--- src/rtl/rf_pkg.sv ---
// Shared defaults and types for the register-file read server.
package rf_pkg;

    localparam int RF_NUM_REG     = 8;
    localparam int RF_REG_BIT     = 16;
    localparam int RF_INST_ID_BIT = 8;
    localparam int RF_REG_ID_BIT  = $clog2(RF_NUM_REG);
    localparam int RF_FBK_DEPTH   = 2;

    // One buffered operand pair, as returned to the functional unit.
    typedef struct packed {
        logic [RF_REG_BIT-1:0] reg0_val;
        logic [RF_REG_BIT-1:0] reg1_val;
    } rf_fbk_entry_t;

endpackage

--- src/rtl/rf_fbk_fifo.sv ---
// Synchronous in-order FIFO with count-based full, used as the operand
// feedback buffer. push_rdy depends only on the registered count.
module rf_fbk_fifo #(
    parameter int DEPTH = 2,
    parameter int WIDTH = 32
) (
    input  logic             clk,
    input  logic             rst_n,
    input  logic             push_vld,
    output logic             push_rdy,
    input  logic [WIDTH-1:0] push_data,
    output logic             pop_vld,
    input  logic             pop_rdy,
    output logic [WIDTH-1:0] pop_data
);

    localparam int CNT_W = $clog2(DEPTH + 1);
    localparam int PTR_W = (DEPTH > 1) ? $clog2(DEPTH) : 1;
    localparam logic [PTR_W-1:0] LAST_PTR = PTR_W'(DEPTH - 1);
    localparam logic [CNT_W-1:0] FULL_CNT = CNT_W'(DEPTH);

    logic [WIDTH-1:0] mem [DEPTH];
    logic [PTR_W-1:0] wr_ptr;
    logic [PTR_W-1:0] rd_ptr;
    logic [CNT_W-1:0] count;
    logic             push;
    logic             pop;

    // Full is judged on the count at the start of the cycle, so a full
    // buffer refuses a push even when it pops in the same cycle.
    assign push_rdy = (count != FULL_CNT);
    assign pop_vld  = (count != '0);
    assign push     = push_vld && push_rdy;
    assign pop      = pop_vld && pop_rdy;
    assign pop_data = mem[rd_ptr];

    // Pointer and occupancy control; pointers wrap modulo DEPTH.
    always_ff @(posedge clk) begin
        if (!rst_n) begin
            wr_ptr <= '0;
            rd_ptr <= '0;
            count  <= '0;
        end else begin
            if (push) begin
                wr_ptr <= (wr_ptr == LAST_PTR) ? '0 : wr_ptr + 1'b1;
            end
            if (pop) begin
                rd_ptr <= (rd_ptr == LAST_PTR) ? '0 : rd_ptr + 1'b1;
            end
            case ({push, pop})
                2'b10:   count <= count + 1'b1;
                2'b01:   count <= count - 1'b1;
                default: count <= count;
            endcase
        end
    end

    // Entry storage; contents are meaningless while the slot is not counted.
    always_ff @(posedge clk) begin
        if (push) begin
            mem[wr_ptr] <= push_data;
        end
    end

endmodule

--- src/rtl/rf_read_server.sv ---
// Register-file read server: holds the architectural registers, answers
// two-operand read requests through a flow-controlled feedback buffer and
// sinks write-backs. Optional macro RF_WRITE_BYPASS_EN makes a same-cycle
// write visible to the read sample (write-first); otherwise read-first.
module rf_read_server
    import rf_pkg::*;
#(
    parameter int NUM_REG     = RF_NUM_REG,
    parameter int REG_BIT     = RF_REG_BIT,
    parameter int INST_ID_BIT = RF_INST_ID_BIT,
    parameter int FBK_DEPTH   = RF_FBK_DEPTH,
    parameter int REG_ID_BIT  = $clog2(NUM_REG)
) (
    input  logic                   clk,
    input  logic                   rst_n,
    input  logic                   read_req_vld,
    output logic                   read_req_rdy,
    input  logic [REG_ID_BIT-1:0]  read_reg0_id,
    input  logic [REG_ID_BIT-1:0]  read_reg1_id,
    output logic                   read_fbk_vld,
    input  logic                   read_fbk_rdy,
    output logic [REG_BIT-1:0]     read_reg0_val,
    output logic [REG_BIT-1:0]     read_reg1_val,
    input  logic                   write_back_vld,
    output logic                   write_back_rdy,
    input  logic [INST_ID_BIT-1:0] write_back_id,
    input  logic [REG_ID_BIT-1:0]  write_back_reg_id,
    input  logic [REG_BIT-1:0]     write_back_val,
    input  logic [REG_ID_BIT-1:0]  dbg_reg_id,
    output logic [REG_BIT-1:0]     dbg_reg_val,
    output logic                   idle
);

    localparam int ENTRY_W = 2 * REG_BIT;

    logic [REG_BIT-1:0] regs [NUM_REG];
    logic [REG_BIT-1:0] src0_val_p0;
    logic [REG_BIT-1:0] src1_val_p0;
    logic [ENTRY_W-1:0] fbk_data_p1;
    logic               vld_p1;
    logic               unused_wb_id;

    // The instruction id only tags the write-back; storage does not need it.
    assign unused_wb_id   = ^write_back_id;
    assign write_back_rdy = 1'b1;
    assign dbg_reg_val    = regs[dbg_reg_id];

    // Architectural register array; every valid write-back commits.
    always_ff @(posedge clk) begin
        if (!rst_n) begin
            for (int i = 0; i < NUM_REG; i++) begin
                regs[i] <= '0;
            end
        end else if (write_back_vld) begin
            regs[write_back_reg_id] <= write_back_val;
        end
    end

    // Stage p0: sample both sources in the accept cycle.
    always_comb begin
        src0_val_p0 = regs[read_reg0_id];
        src1_val_p0 = regs[read_reg1_id];
`ifdef RF_WRITE_BYPASS_EN
        if (write_back_vld && (write_back_reg_id == read_reg0_id)) begin
            src0_val_p0 = write_back_val;
        end
        if (write_back_vld && (write_back_reg_id == read_reg1_id)) begin
            src1_val_p0 = write_back_val;
        end
`endif
    end

    // Stage p1: buffered operand pairs, head presented to the unit.
    rf_fbk_fifo #(
        .DEPTH (FBK_DEPTH),
        .WIDTH (ENTRY_W)
    ) u_fbk_fifo (
        .clk       (clk),
        .rst_n     (rst_n),
        .push_vld  (read_req_vld),
        .push_rdy  (read_req_rdy),
        .push_data ({src0_val_p0, src1_val_p0}),
        .pop_vld   (vld_p1),
        .pop_rdy   (read_fbk_rdy),
        .pop_data  (fbk_data_p1)
    );

    assign read_fbk_vld  = vld_p1;
    assign read_reg0_val = fbk_data_p1[ENTRY_W-1:REG_BIT];
    assign read_reg1_val = fbk_data_p1[REG_BIT-1:0];
    assign idle          = !vld_p1;

endmodule

--- config.mk ---
export PLATFORM = asap7
export DESIGN_NAME = rf_read_server
export DESIGN_NICKNAME = d
export VERILOG_FILES = /design/src/rtl/rf_pkg.sv /design/src/rtl/rf_fbk_fifo.sv /design/src/rtl/rf_read_server.sv
export SDC_FILE = /design/constraint.sdc
export NUM_CORES = 1
export LEC_CHECK = 0
export BUFFER_PORTS_ARGS = -buffer_cell BUFx4_ASAP7_75t_R
export CAP_MARGIN = 30
export CELL_PAD_IN_SITES_DETAIL_PLACEMENT = 1
export CELL_PAD_IN_SITES_GLOBAL_PLACEMENT = 1
export CORE_UTILIZATION = 35
export CORNER = TC
export DETAILED_ROUTE_END_ITERATION = 8
export PLACE_DENSITY_LB_ADDON = 0.1
export SLEW_MARGIN = 20
export SYNTH_ARGS = -nofsm -noshare
export SYNTH_HDL_FRONTEND = slang
export SYNTH_HIERARCHICAL = 1
export SYNTH_MINIMUM_KEEP_SIZE = 0
export SYNTH_SLANG_ARGS = --single-unit
export TNS_END_PERCENT = 1
--- constraint.sdc ---
# times in ps, capacitances in fF
create_clock -name clk -period 240 [get_ports clk]
set_clock_uncertainty 10 [all_clocks]
set_input_delay 0 -clock clk [delete_from_list [all_inputs] [get_ports clk]]
set_output_delay 0 -clock clk [all_outputs]
set_load 10 [all_outputs]
==> results_tabular.tex, run 1 <==
\begin{tabular}{lr}
\hline
Metric & Value \\
\hline
\multicolumn{2}{l}{\textbf{Layout}} \\
\quad Number of nets in the finished design & 1664 \\
\quad Final Non-Filler Cells & 1796 \\
\quad Fraction of final layout cells sized beyond drive strength 1 & 0.430 \\
\quad Antenna cells & 0 \\
\quad Layout fillers & 3052 \\
\quad Signed area change from the synthesized netlist to the final layout & 19.7\% \\
\multicolumn{2}{l}{\textbf{Hold path}} \\
\quad Hold Path Class & primary input to flop \\
\multicolumn{2}{l}{\textbf{Placed design}} \\
\quad Final Wtd Congestion & 0.562 \\
\quad Cell Count Post-Placement & 1602 \\
\quad Post-DP HPWL & 3.21 mm \\
\quad Port buffer count & 83 \\
\multicolumn{2}{l}{\textbf{Run status}} \\
\quad Violations in the final reports & negative setup slack \\
\quad Result of the run & complete, but fails checks \\
\multicolumn{2}{l}{\textbf{Worst setup path}} \\
\quad Worst endpoint data arrival time & 270 ps \\
\quad Capture point of the worst reg-to-reg path & u\_fbk\_fifo/mem[0][12] \\
\quad Depth of the most critical reg-to-reg path & 7 \\
\quad CP max FO & 2 \\
\quad Worst setup slack for register-to-register paths & -8 ps \\
\quad Critical register-to-register path startpoint & regs[7][12] \\
\quad Critical Setup Path Class & flop to output pin \\
\quad Element type at the critical path start & flop \\
\quad Critical path launch point & regs[3][12] \\
\quad Required time at the worst-slack endpoint & 230 ps \\
\quad Timing endpoint of the critical path & dbg\_reg\_val[12] \\
\quad Element type at the critical path end & output pin \\
\multicolumn{2}{l}{\textbf{STA}} \\
\quad Worst Max-Slew Pin Slew & 163 ps \\
\quad Tightest slew margin relative to the limit & 0.491 \\
\quad RSZ-0062 raised after global routing & yes \\
\quad Setup TNS Final & -1608 ps \\
\quad Maximum clock frequency & 3570 MHz \\
\quad Crit path time final & 280 ps \\
\quad Final Hold Violating Endpoints & 0 \\
\quad Final worst-path cycle share & 1.17 \\
\quad Finish-stage setup viols & 50 \\
\quad Number of pins exceeding their max-slew limit in the final report & 0 \\
\quad Final Worst Setup Slack & -39.7 ps \\
\multicolumn{2}{l}{\textbf{Power}} \\
\quad Overall power after layout & 3010 uW \\
\quad Pleak & 0.210 uW \\
\quad PD cells & 15100 mW/mm2 \\
\quad Largest vdd supply drop & 0.00897 V \\
\multicolumn{2}{l}{\textbf{Logic synthesis}} \\
\quad Number of warnings printed during yosys synthesis & 33 \\
\quad Largest family of logic cells by synthesized area & simple AND/OR/NAND/NOR gates \\
\quad Post-Synthesis Cells & 1414 \\
\quad Commonest cells post-synth & NAND2x1, DFFHQNx1, OA211x2 \\
\quad Synthesized-area fraction occupied by adder cells & 0 \\
\quad Mean instance size in the synthesized netlist & 0.118 um2 \\
\quad Syn Nets & 1455 \\
\quad FFs w/ async S/R, synth & 0 \\
\quad Share of synthesized cell area in and, or, nand and nor gates & 0.273 \\
\quad Top FF cell, synth & DFFHQNx1 \\
\quad Combined area of all synthesized cells & 166 um2 \\
\quad Share of the synthesized netlist area taken by xor and xnor gates & 0 \\
\quad Complex-gate fraction of the synthesized area & 0.272 \\
\quad Portion of the post-synthesis area used by sequential elements & 0.345 \\
\quad Most frequent cell after synthesis & NAND2x1 \\
\quad Ranking of synthesized cells by area & DFFHQNx1, OA211x2, NAND2x1 \\
\quad Distinct cell type count after synthesis & 28 \\
\quad Flops \& latches, synth & 197 \\
\quad Synth area leader & DFFHQNx1 \\
\quad Top-area cell type share of the netlist area & 0.345 \\
\multicolumn{2}{l}{\textbf{Floorplan}} \\
\quad Horiz. Die Dim & 23.8 um \\
\quad Starting density of the core & 0.354 \\
\quad \# IOs & 93 \\
\quad Core region area & 470 um2 \\
\quad Area enclosed by the die boundary & 567 um2 \\
\quad Row count & 80 \\
\quad Die Y & 23.8 um \\
\multicolumn{2}{l}{\textbf{Clocking}} \\
\quad H-tree levels & 4 \\
\quad Clk sinks & 197 \\
\quad CTS clk-pin slew, worst paths & 15 ps \\
\quad CTS max path bufs & 2 \\
\quad TritonCTS buffer count & 17 \\
\quad Latest clock arrival within the worst-skew pair & 87 ps \\
\quad Clock tree from TritonCTS & built \\
\quad CTS Root Buffer Type & BUFx8 \\
\multicolumn{2}{l}{\textbf{Drt}} \\
\quad Initial drt markers & 334 \\
\quad Number of detailed-route iterations in the first pass & 4 \\
\quad Via count of the routed design & 13.5k \\
\quad Antenna-violating nets left & 0 \\
\quad DR WL/cell & 2.84 um \\
\quad Final routed DRC violation total & 0 \\
\quad Detail-routed via count per cell & 7.53 \\
\quad Post-Route WL & 5.11 mm \\
\multicolumn{2}{l}{\textbf{Global routing}} \\
\quad GRT overflow & 0 \\
\quad Fraction of M2 tracks used by global routing & 0.258 \\
\quad Maximum number of pins on one net before global-route repair & 79 \\
\quad M4 global-route usage & 0.0267 \\
\quad Total track usage & 0.109 \\
\quad Wire length of the first global-routing pass & 7.33 mm \\
\quad Top Usage Layer GRT & M2 \\
\quad GR M3 Demand/Resource & 0.225 \\
\quad Vias in the first global route & 12.3k \\
\multicolumn{2}{l}{\textbf{Job}} \\
\quad Count of max-cap constraint violations & 0 \\
\hline
\end{tabular}
[per-layer routing]
| metal | vias up | routed length (um) |
|---|---|---|
| M4 | 66 | 340 |
| M3 | 547 | 2500 |
| M1 | 5254 | - |
| M2 | 7650 | 2200 |
| M6 | 0 | 0 |
| M5 | 0 | 66 |
| M7 | - | 0 |
[through the flow]
| step | hold WS (ps) | setup WS, ps | cell area [um2] | util |
|---|---|---|---|---|
| finish | 6.23 | -39.7 | 199 | 0.424 |
| global route | 0.961 | -53.3 | 199 | 0.424 |
| CTS | 0.119 | -44.5 | 199 | 0.423 |
| detailed placement | 30.9 | 7.09 | 176 | 0.374 |
| global placement | 31.1 | 8.71 | 176 | 0.374 |
| floorplan | -6.91 | 9.58 | 166 | - |
[how the worst min path moves through the flow]
stage | start | to | slack, ps | cells after the start
final | write_back_vld | regs[7][15] | 6 | 5
after detailed placement | write_back_val[6] | regs[7][6] | 31 | 2
after CTS | rst_n | u_fbk_fifo/rd_ptr | 0.1 | 4
after global placement | write_back_val[13] | regs[7][13] | 31 | 2
after global routing | write_back_reg_id[2] | regs[4][3] | 1 | 5
after floorplan | rst_n | flop | -7 | 1
[timing repair]
item                                    CTS  global route
pin swaps                                15            22
gates cloned                              2             0
gates resized for setup                 123            10
setup buffers                            62             1
endpoints found under the setup margin   51            67
hold endpoints to repair                135             6
hold buffers                             93             4
[power by group]
group          internal, uW  switching (uW)
Sequential             1110            59.1
Combinational           376             440
Clock                   595             427
[critical path: stages (launching register included)]
cell and delay (ps):
DFFHQNx1 55, BUFx3 22, NAND2x1 7, OA211x2 35
OR4x1 39, BUFx6f 26
[cells by family (layout without fill, tap and decap cells)]
family          count (synthesis)  count (layout)
flops                         197             197
simple gates                  506             506
compound gates                428             428
buf+inv                       282             504
other cells                     1               1
[layout make-up]
class                           instances  area, um2  share of cell area
Clock buffer                           25       6.65              0.0334
Clock inverter                          7      0.685             0.00344
Inverter                              172       7.74              0.0388
Multi-Input combinational cell        934       90.9               0.456
Sequential cell                       197       57.5               0.288
Tap cell                              160       4.67              0.0234
Tie cell                                1     0.0437            0.000219
Timing Repair Buffer                  300       31.2               0.157
[cells in the final DEF (no fill, tap or decap), drive strengths merged]
| cell type | n |
|---|---|
| AO221 | 1 |
| DFFHQN | 197 |
| OA21 | 37 |
| OR2 | 1 |
| OR3 | 4 |
| INV | 179 |
| AOI21 | 3 |
| NAND2 | 230 |
| BUF | 325 |
| OR4 | 51 |
| AND3 | 135 |
| TIEHI | 1 |
| OA211 | 195 |
| AND2 | 11 |
| NAND3 | 1 |
| AO21 | 192 |
| NOR2 | 73 |
[flip-flops by register name, indices dropped and copies added (netlist names), named ones only]
name and cells:
u_fbk_fifo/count 2, u_fbk_fifo/mem 64, regs 128, u_fbk_fifo/wr_ptr 1, u_fbk_fifo/rd_ptr 1
No activity file was read; power rests on OpenSTA's default activity.
==> run 2, diff against run 1 <==
- CELL_PAD_IN_SITES_DETAIL_PLACEMENT: 1 -> unset
- CELL_PAD_IN_SITES_GLOBAL_PLACEMENT: 1 -> unset
- CORE_ASPECT_RATIO: unset -> 1.5
- CTS_CLUSTER_DIAMETER: unset -> 15
- PLACE_DENSITY_LB_ADDON: 0.1 -> unset
==> run 2 against run 1 <==
Net effect:
- the flow still finishes with violations (negative setup slack)
- flip-flop and latch count did not move
- via count rose by 0.19%
- final cell count rose by 1.2%
- worst setup slack improved by 2.0 ps
- register-to-register slack improved by 9.8 ps
- hold slack got worse by 3.9 ps
- global-route usage fell by 1.3 points
- final area rose by 0.49%
==> results_tabular.tex, run 2 (synthesis gave the netlist of run 1 again) <==
\begin{tabular}{lr}
\hline
Metric & Value \\
\hline
\multicolumn{2}{l}{\textbf{Layout}} \\
\quad Register area & 57.5 um2 (about the same) \\
\quad Finished Core Util & 0.426 (+0.00205) \\
\quad Most common cell after layout, fill and taps aside & NAND2x1 \\
\quad Signed area change from the synthesized netlist to the final layout & 20.3\% \\
\quad Top flop regs & regs: 128 flops, u\_fbk\_fifo/mem: 64 flops, u\_fbk\_fifo/count: 2 flops \\
\quad Multi-input logic area & 90.8 um2 (about the same) \\
\quad Layout fillers & 2457 (-19\%) \\
\quad Fraction of final layout cells sized beyond drive strength 1 & 0.423 (-0.00738) \\
\quad Antenna cells & 0 (unchanged) \\
\quad Number of nets in the finished design & 1650 (-0.84\%) \\
\quad Flip-flop count of the largest register after layout & 128 (unchanged) \\
\quad Commonest non-fill, non-tap cells in the layout & NAND2x1, DFFHQNx1, OA211x2, INVx1, AND3x1 \\
\quad Largest reg by FF count & regs \\
\multicolumn{2}{l}{\textbf{STA}} \\
\quad Crit path time final & 278 ps (-1.98 ps) \\
\quad Tightest slew margin relative to the limit & 0.295 (-0.196) \\
\quad Final worst-path cycle share & 1.16 (-0.00826) \\
\quad Final Worst Setup Slack & -37.8 ps (+1.98 ps) \\
\quad RSZ-0062 raised after global routing & yes \\
\quad Finish-stage setup viols & 49 (-2.0\%) \\
\quad Final Hold Violating Endpoints & 0 (unchanged) \\
\quad Worst Max-Slew Pin Slew & 226 ps (+62.9 ps) \\
\quad Maximum clock frequency & 3600 MHz (+0.71\%) \\
\quad Number of pins exceeding their max-slew limit in the final report & 0 (unchanged) \\
\multicolumn{2}{l}{\textbf{Worst setup path}} \\
\quad Kind of cell adding the most delay to the critical path & flip-flops \\
\quad Critical Setup Path Class & flop to output pin \\
\quad Cell at the slowest stage of the critical path & DFFHQNx1 \\
\quad Required time at the worst-slack endpoint & 230 ps (about the same) \\
\quad Worst endpoint data arrival time & 268 ps (-2 ps) \\
\quad Element type at the critical path end & output pin \\
\quad Element type at the critical path start & flop \\
\quad Critical Path Max Stage Delay & 60 ps (+5 ps) \\
\quad Number of buffers and inverters on the critical path & 1 (-1) \\
\quad CP max FO & 2 (unchanged) \\
\quad Ordered cell list for the critical path & NAND2x1 -> OA211x2 -> OR4x1 -> BUFx6f \\
\quad Total stage count of the critical path & 4 (-1) \\
\quad Depth of the most critical reg-to-reg path & 7 (unchanged) \\
\multicolumn{2}{l}{\textbf{Clocking}} \\
\quad CTS Root Buffer Type & BUFx8 \\
\quad H-tree levels & 4 (unchanged) \\
\quad Clock tree from TritonCTS & built \\
\quad TritonCTS buffer count & 17 (unchanged) \\
\quad CTS clk-pin slew, worst paths & 15 ps (about the same) \\
\quad CTS max path bufs & 2 (unchanged) \\
\quad Clk sinks & 197 (unchanged) \\
\quad Latest clock arrival within the worst-skew pair & 82 ps (-5 ps) \\
\multicolumn{2}{l}{\textbf{Placed design}} \\
\quad Final Wtd Congestion & 0.572 (+1.8\%) \\
\quad Post-DP HPWL & 2.86 mm (-11\%) \\
\quad Worst slack at placement & 6.86 ps (-0.227 ps) \\
\quad Port buffer count & 83 (unchanged) \\
\multicolumn{2}{l}{\textbf{Power}} \\
\quad Pleak & 0.210 uW (about the same) \\
\quad PD cells & 15400 mW/mm2 (+1.9\%) \\
\quad Largest vdd supply drop & 0.00648 V (-28\%) \\
\multicolumn{2}{l}{\textbf{Drt}} \\
\quad Antenna-violating nets left & 0 (unchanged) \\
\quad Via count of the routed design & 13.5k (+0.19\%) \\
\quad Post-Route WL & 4.58 mm (-10\%) \\
\quad Initial drt markers & 325 (-2.7\%) \\
\quad Number of detailed-route iterations in the first pass & 4 (unchanged) \\
\quad Final routed DRC violation total & 0 (unchanged) \\
\quad Detail-routed via count per cell & 7.45 (-1.0\%) \\
\quad DR WL/cell & 2.52 um (-11\%) \\
\multicolumn{2}{l}{\textbf{Global routing}} \\
\quad M4 global-route usage & 0.0171 (-0.00964) \\
\quad GR M3 Demand/Resource & 0.220 (-0.00477) \\
\quad Fraction of M2 tracks used by global routing & 0.200 (-0.0573) \\
\quad Top Usage Layer GRT & M3 \\
\quad Wire length of the first global-routing pass & 6.67 mm (-9.0\%) \\
\quad Total track usage & 0.0959 (-0.0130) \\
\quad Maximum number of pins on one net before global-route repair & 134 (+70\%) \\
\quad GRT overflow & 0 (unchanged) \\
\quad Vias in the first global route & 12.1k (-1.8\%) \\
\multicolumn{2}{l}{\textbf{Job}} \\
\quad Count of max-cap constraint violations & 0 (unchanged) \\
\multicolumn{2}{l}{\textbf{Hold path}} \\
\quad Hold Path Class & primary input to flop \\
\quad Count of cells along the worst hold path & 5 (unchanged) \\
\multicolumn{2}{l}{\textbf{Floorplan}} \\
\quad \# IOs & 93 (unchanged) \\
\quad Die Y & 28.7 um (+21\%) \\
\quad Core region area & 470 um2 (about the same) \\
\quad Horiz. Die Dim & 19.8 um (-17\%) \\
\quad Row count & 98 (+23\%) \\
\quad Area enclosed by the die boundary & 569 um2 (+0.32\%) \\
\quad Starting density of the core & 0.354 (about the same) \\
\multicolumn{2}{l}{\textbf{Run status}} \\
\quad Violations in the final reports & negative setup slack \\
\quad Result of the run & complete, but fails checks \\
\hline
\end{tabular}
run 2: through the flow:
step                      instances  instance area, um2  hold WS, ps  power (uW)  setup TNS (ps)
after floorplan                1414                 166        -6.91        1770               0
after global placement         1632                 176         29.9        1920               0
after detailed placement       1632                 176         30.2        1920               0
after CTS                      1812                 199        0.188        3080           -1537
after global routing           1818                 200         1.31        3150           -1835
final                          1818                 200         2.37        3080           -1349
run 2: area by class of cell:
type                    count  share of cell area
flip-flops and latches    197               0.287
inverters                 172              0.0385
multi-input cells         934               0.453
repair buffers            286               0.152
clock inverters             6             0.00269
tie cells                   1            0.000218
well taps                 196              0.0285
clock buffers              26              0.0379
run 2: path summary, 6_finish.rpt:
| kind | start | to | slack [ps] |
|---|---|---|---|
| setup / recovery | regs[6][10] | dbg_reg_val[10] | -38 |
| hold / removal | write_back_val[14] | regs[7][14] | 2 |
| setup reg to reg | regs[3][12] | u_fbk_fifo/mem[0][12] | 2 |
| hold reg to reg | u_fbk_fifo/rd_ptr | flop | 60 |
run 2: what timing repair did:
| action | 4_1_cts | 5_1_grt |
|---|---|---|
| gates cloned | 2 | 0 |
| pin swaps | 21 | 7 |
| endpoints found under the hold margin | 134 | 2 |
| hold buffers | 87 | 1 |
| gates resized for setup | 119 | 9 |
| setup buffers | 59 | 4 |
| setup endpoints to repair | 51 | 53 |
run 2: per-layer routing:
layer / routed length, um / part of all wire
M7: 0 / 0
M6: 0 / 0
M5: 99 / 0.022
M4: 375 / 0.082
M3: 2480 / 0.54
M2: 1620 / 0.35
run 2: tightest hold or removal path, cell delays in order:
cell    delay, ps
BUFx2          15
BUFx2          17
BUFx4          24
BUFx2          25
AO21x1         24
run 2: power by group:
part / internal [uW] / switching (uW)
Clock: 686 / 412
Sequential: 1110 / 58.4
Combinational: 377 / 436
Total: 2170 / 906
==> run 3, diff against run 2 <==
- HOLD_SLACK_MARGIN: unset -> 3.0
==> run 3 against run 2 <==
Net effect:
- the flow still finishes with violations (negative setup slack)
- final cell count is 0.55% higher
- worst setup slack better by 1.8 ps
- hold slack better by 6.3 ps
- via count is 0.13% higher
==> results_tabular.tex, run 3 (synthesis gave the netlist of run 1 again) <==
\begin{tabular}{lr}
\hline
Metric & Value \\
\hline
\multicolumn{2}{l}{\textbf{Run status}} \\
\quad Result of the run & complete, but fails checks \\
\quad Violations in the final reports & negative setup slack \\
\multicolumn{2}{l}{\textbf{Layout}} \\
\quad Final Non-Filler Cells & 1828 (+0.55\%) \\
\quad Commonest non-fill, non-tap cells in the layout & NAND2x1, DFFHQNx1, OA211x2, INVx1, AND3x1 \\
\quad Number of nets in the finished design & 1660 (+0.61\%) \\
\quad Antenna cells & 0 (unchanged) \\
\quad Largest reg by FF count & regs \\
\quad Fraction of final layout cells sized beyond drive strength 1 & 0.426 (+0.00354) \\
\quad Most common cell after layout, fill and taps aside & NAND2x1 \\
\quad Cell area after layout & 201 um2 (+0.36\%) \\
\quad Flip-flop count of the largest register after layout & 128 (unchanged) \\
\quad Signed area change from the synthesized netlist to the final layout & 20.8\% \\
\quad Multi-input logic area & 90.8 um2 (unchanged) \\
\quad Layout fillers & 2463 (+0.24\%) \\
\quad Register area & 57.5 um2 (unchanged) \\
\quad Top flop regs & regs: 128 flops, u\_fbk\_fifo/mem: 64 flops, u\_fbk\_fifo/count: 2 flops \\
\multicolumn{2}{l}{\textbf{STA}} \\
\quad Setup TNS Final & -1355 ps (-6.49 ps) \\
\quad Crit path time final & 276 ps (-1.82 ps) \\
\quad Maximum clock frequency & 3620 MHz (+0.66\%) \\
\quad Tightest slew margin relative to the limit & 0.236 (-0.0588) \\
\quad Worst Max-Slew Pin Slew & 245 ps (+18.8 ps) \\
\quad WHS & 8.69 ps (+6.31 ps) \\
\quad Final Worst Setup Slack & -35.9 ps (+1.82 ps) \\
\quad Final Hold Violating Endpoints & 0 (unchanged) \\
\quad Finish-stage setup viols & 56 (+14\%) \\
\quad Final worst-path cycle share & 1.15 (-0.00760) \\
\quad RSZ-0062 raised after global routing & yes \\
\quad Number of pins exceeding their max-slew limit in the final report & 0 (unchanged) \\
\multicolumn{2}{l}{\textbf{Clocking}} \\
\quad CTS Root Buffer Type & BUFx8 \\
\quad CTS clk-pin slew, worst paths & 16 ps (about the same) \\
\quad H-tree levels & 4 (unchanged) \\
\quad Clk sinks & 197 (unchanged) \\
\quad CTS max path bufs & 2 (unchanged) \\
\quad Clock tree from TritonCTS & built \\
\quad Latest clock arrival within the worst-skew pair & 82 ps (about the same) \\
\quad TritonCTS buffer count & 17 (unchanged) \\
\multicolumn{2}{l}{\textbf{Drt}} \\
\quad M2 Wirelength & 1.63 mm (+0.18\%) \\
\quad Antenna-violating nets left & 0 (unchanged) \\
\quad Via count of the routed design & 13.6k (+0.13\%) \\
\quad Post-Route WL & 4.59 mm (+0.22\%) \\
\quad Routed length on M3 & 2.49 mm (+0.40\%) \\
\quad Initial drt markers & 311 (-4.3\%) \\
\quad Final routed DRC violation total & 0 (unchanged) \\
\quad M4 wirelength from detailed routing & 366 um (-2.4\%) \\
\quad Detail-routed via count per cell & 7.42 (-0.42\%) \\
\quad Number of detailed-route iterations in the first pass & 4 (unchanged) \\
\quad DR WL/cell & 2.51 um (-0.33\%) \\
\multicolumn{2}{l}{\textbf{Global routing}} \\
\quad Wire length of the first global-routing pass & 6.69 mm (+0.25\%) \\
\quad Maximum number of pins on one net before global-route repair & 134 (unchanged) \\
\quad Vias in the first global route & 12.2k (+0.55\%) \\
\quad Total track usage & 0.0960 (+0.000157) \\
\quad GRT overflow & 0 (unchanged) \\
\multicolumn{2}{l}{\textbf{Placed design}} \\
\quad Post-DP HPWL & 2.86 mm (unchanged) \\
\quad Final Wtd Congestion & 0.572 (unchanged) \\
\quad Worst slack at placement & 6.86 ps (unchanged) \\
\quad Placed inst area & 176 um2 (unchanged) \\
\quad Port buffer count & 83 (unchanged) \\
\quad Cell Count Post-Placement & 1632 (unchanged) \\
\multicolumn{2}{l}{\textbf{Floorplan}} \\
\quad Starting density of the core & 0.354 (unchanged) \\
\quad Area enclosed by the die boundary & 569 um2 (unchanged) \\
\quad Horiz. Die Dim & 19.8 um (unchanged) \\
\quad Core region area & 470 um2 (unchanged) \\
\quad Row count & 98 (unchanged) \\
\quad \# IOs & 93 (unchanged) \\
\quad Die Y & 28.7 um (unchanged) \\
\multicolumn{2}{l}{\textbf{Worst setup path}} \\
\quad Capture point of the worst reg-to-reg path & u\_fbk\_fifo/mem[0][12] \\
\quad Critical register-to-register path startpoint & regs[3][12] \\
\quad Required time at the worst-slack endpoint & 230 ps (about the same) \\
\quad Element type at the critical path start & flop \\
\quad Worst endpoint data arrival time & 266 ps (-2 ps) \\
\quad Worst setup slack for register-to-register paths & 1 ps (about the same) \\
\quad Critical Setup Path Class & flop to output pin \\
\quad CP max FO & 2 (unchanged) \\
\quad Element type at the critical path end & output pin \\
\quad Depth of the most critical reg-to-reg path & 7 (unchanged) \\
\multicolumn{2}{l}{\textbf{Hold path}} \\
\quad Hold Path Class & primary input to flop \\
\quad Hold\_sp & write\_back\_reg\_id[0] \\
\quad Count of cells along the worst hold path & 4 (-1) \\
\quad Worst min-delay path endpoint & regs[7][15] \\
\multicolumn{2}{l}{\textbf{Power}} \\
\quad Pleak & 0.211 uW (+0.35\%) \\
\quad Largest vdd supply drop & 0.00648 V (about the same) \\
\quad PD cells & 15300 mW/mm2 (-0.25\%) \\
\multicolumn{2}{l}{\textbf{Job}} \\
\quad Count of max-cap constraint violations & 0 (unchanged) \\
\hline
\end{tabular}
run 3: changes by cell type in the layout (fill, tap and decap cells not counted), sizes merged:
cell	previous run	this run
BUF	312	322
run 3: area by class of cell:
cell class,instances,area share
tie,1,0.000218
timing repair buffer,296,0.155
sequential,197,0.286
clock buffer,26,0.0378
clock inverter,6,0.00268
multi-input combinational,934,0.452
tap,196,0.0284
inverter,172,0.0384
run 3: what timing repair did:
item                                   4_1_cts  5_1_grt
pin swaps                                   21        7
endpoints found under the hold margin      134        3
hold buffers                                97        1
gates cloned                                 2        0
setup buffers                               59        4
setup endpoints to repair                   51       53
resized for setup                          119        9
run 3: where the power goes:
| group | leakage (uW) | total, uW | internal [uW] | switching, uW |
|---|---|---|---|---|
| sequential | 0.0439 | 1170 | 1110 | 58.4 |
| clock | 0.0126 | 1100 | 686 | 412 |
| combinational | 0.154 | 816 | 379 | 437 |
run 3: critical path: stages (launching register included):
cell and delay [ps]:
DFFHQNx1 60, NAND2x1 11, OA211x2 37, OR4x1 47
BUFx6f 28
run 3: metal layers:
layer	track usage	vias to the layer above	part of all wire
M7	0	-	0
M6	0	0	0
M5	0.0233	0	0.023
M4	0.0168	85	0.080
M3	0.220	762	0.54
M2	0.201	7467	0.35
M1	-	5246	-
run 3: worst max path at each step:
stage / startpoint / endpoint / slack, ps / cells past startpoint
CTS: regs[7][0] / dbg_reg_val[0] / -42 / 4
floorplan: u_fbk_fifo/count[0] / flop / 10 / 3
global placement: dbg_reg_id[0] / dbg_reg_val[10] / 5 / 6
detailed placement: dbg_reg_id[0] / dbg_reg_val[10] / 7 / 6
finish: regs[6][10] / dbg_reg_val[10] / -36 / 4
global route: regs[6][10] / dbg_reg_val[10] / -44 / 4
run 3: through the flow:
| step | util | power [uW] |
|---|---|---|
| after detailed placement | 0.375 | 1920 |
| after global routing | 0.428 | 3150 |
| final | 0.428 | 3080 |
| after floorplan | - | 1770 |
| after CTS | 0.425 | 3090 |
| after global placement | 0.375 | 1920 |
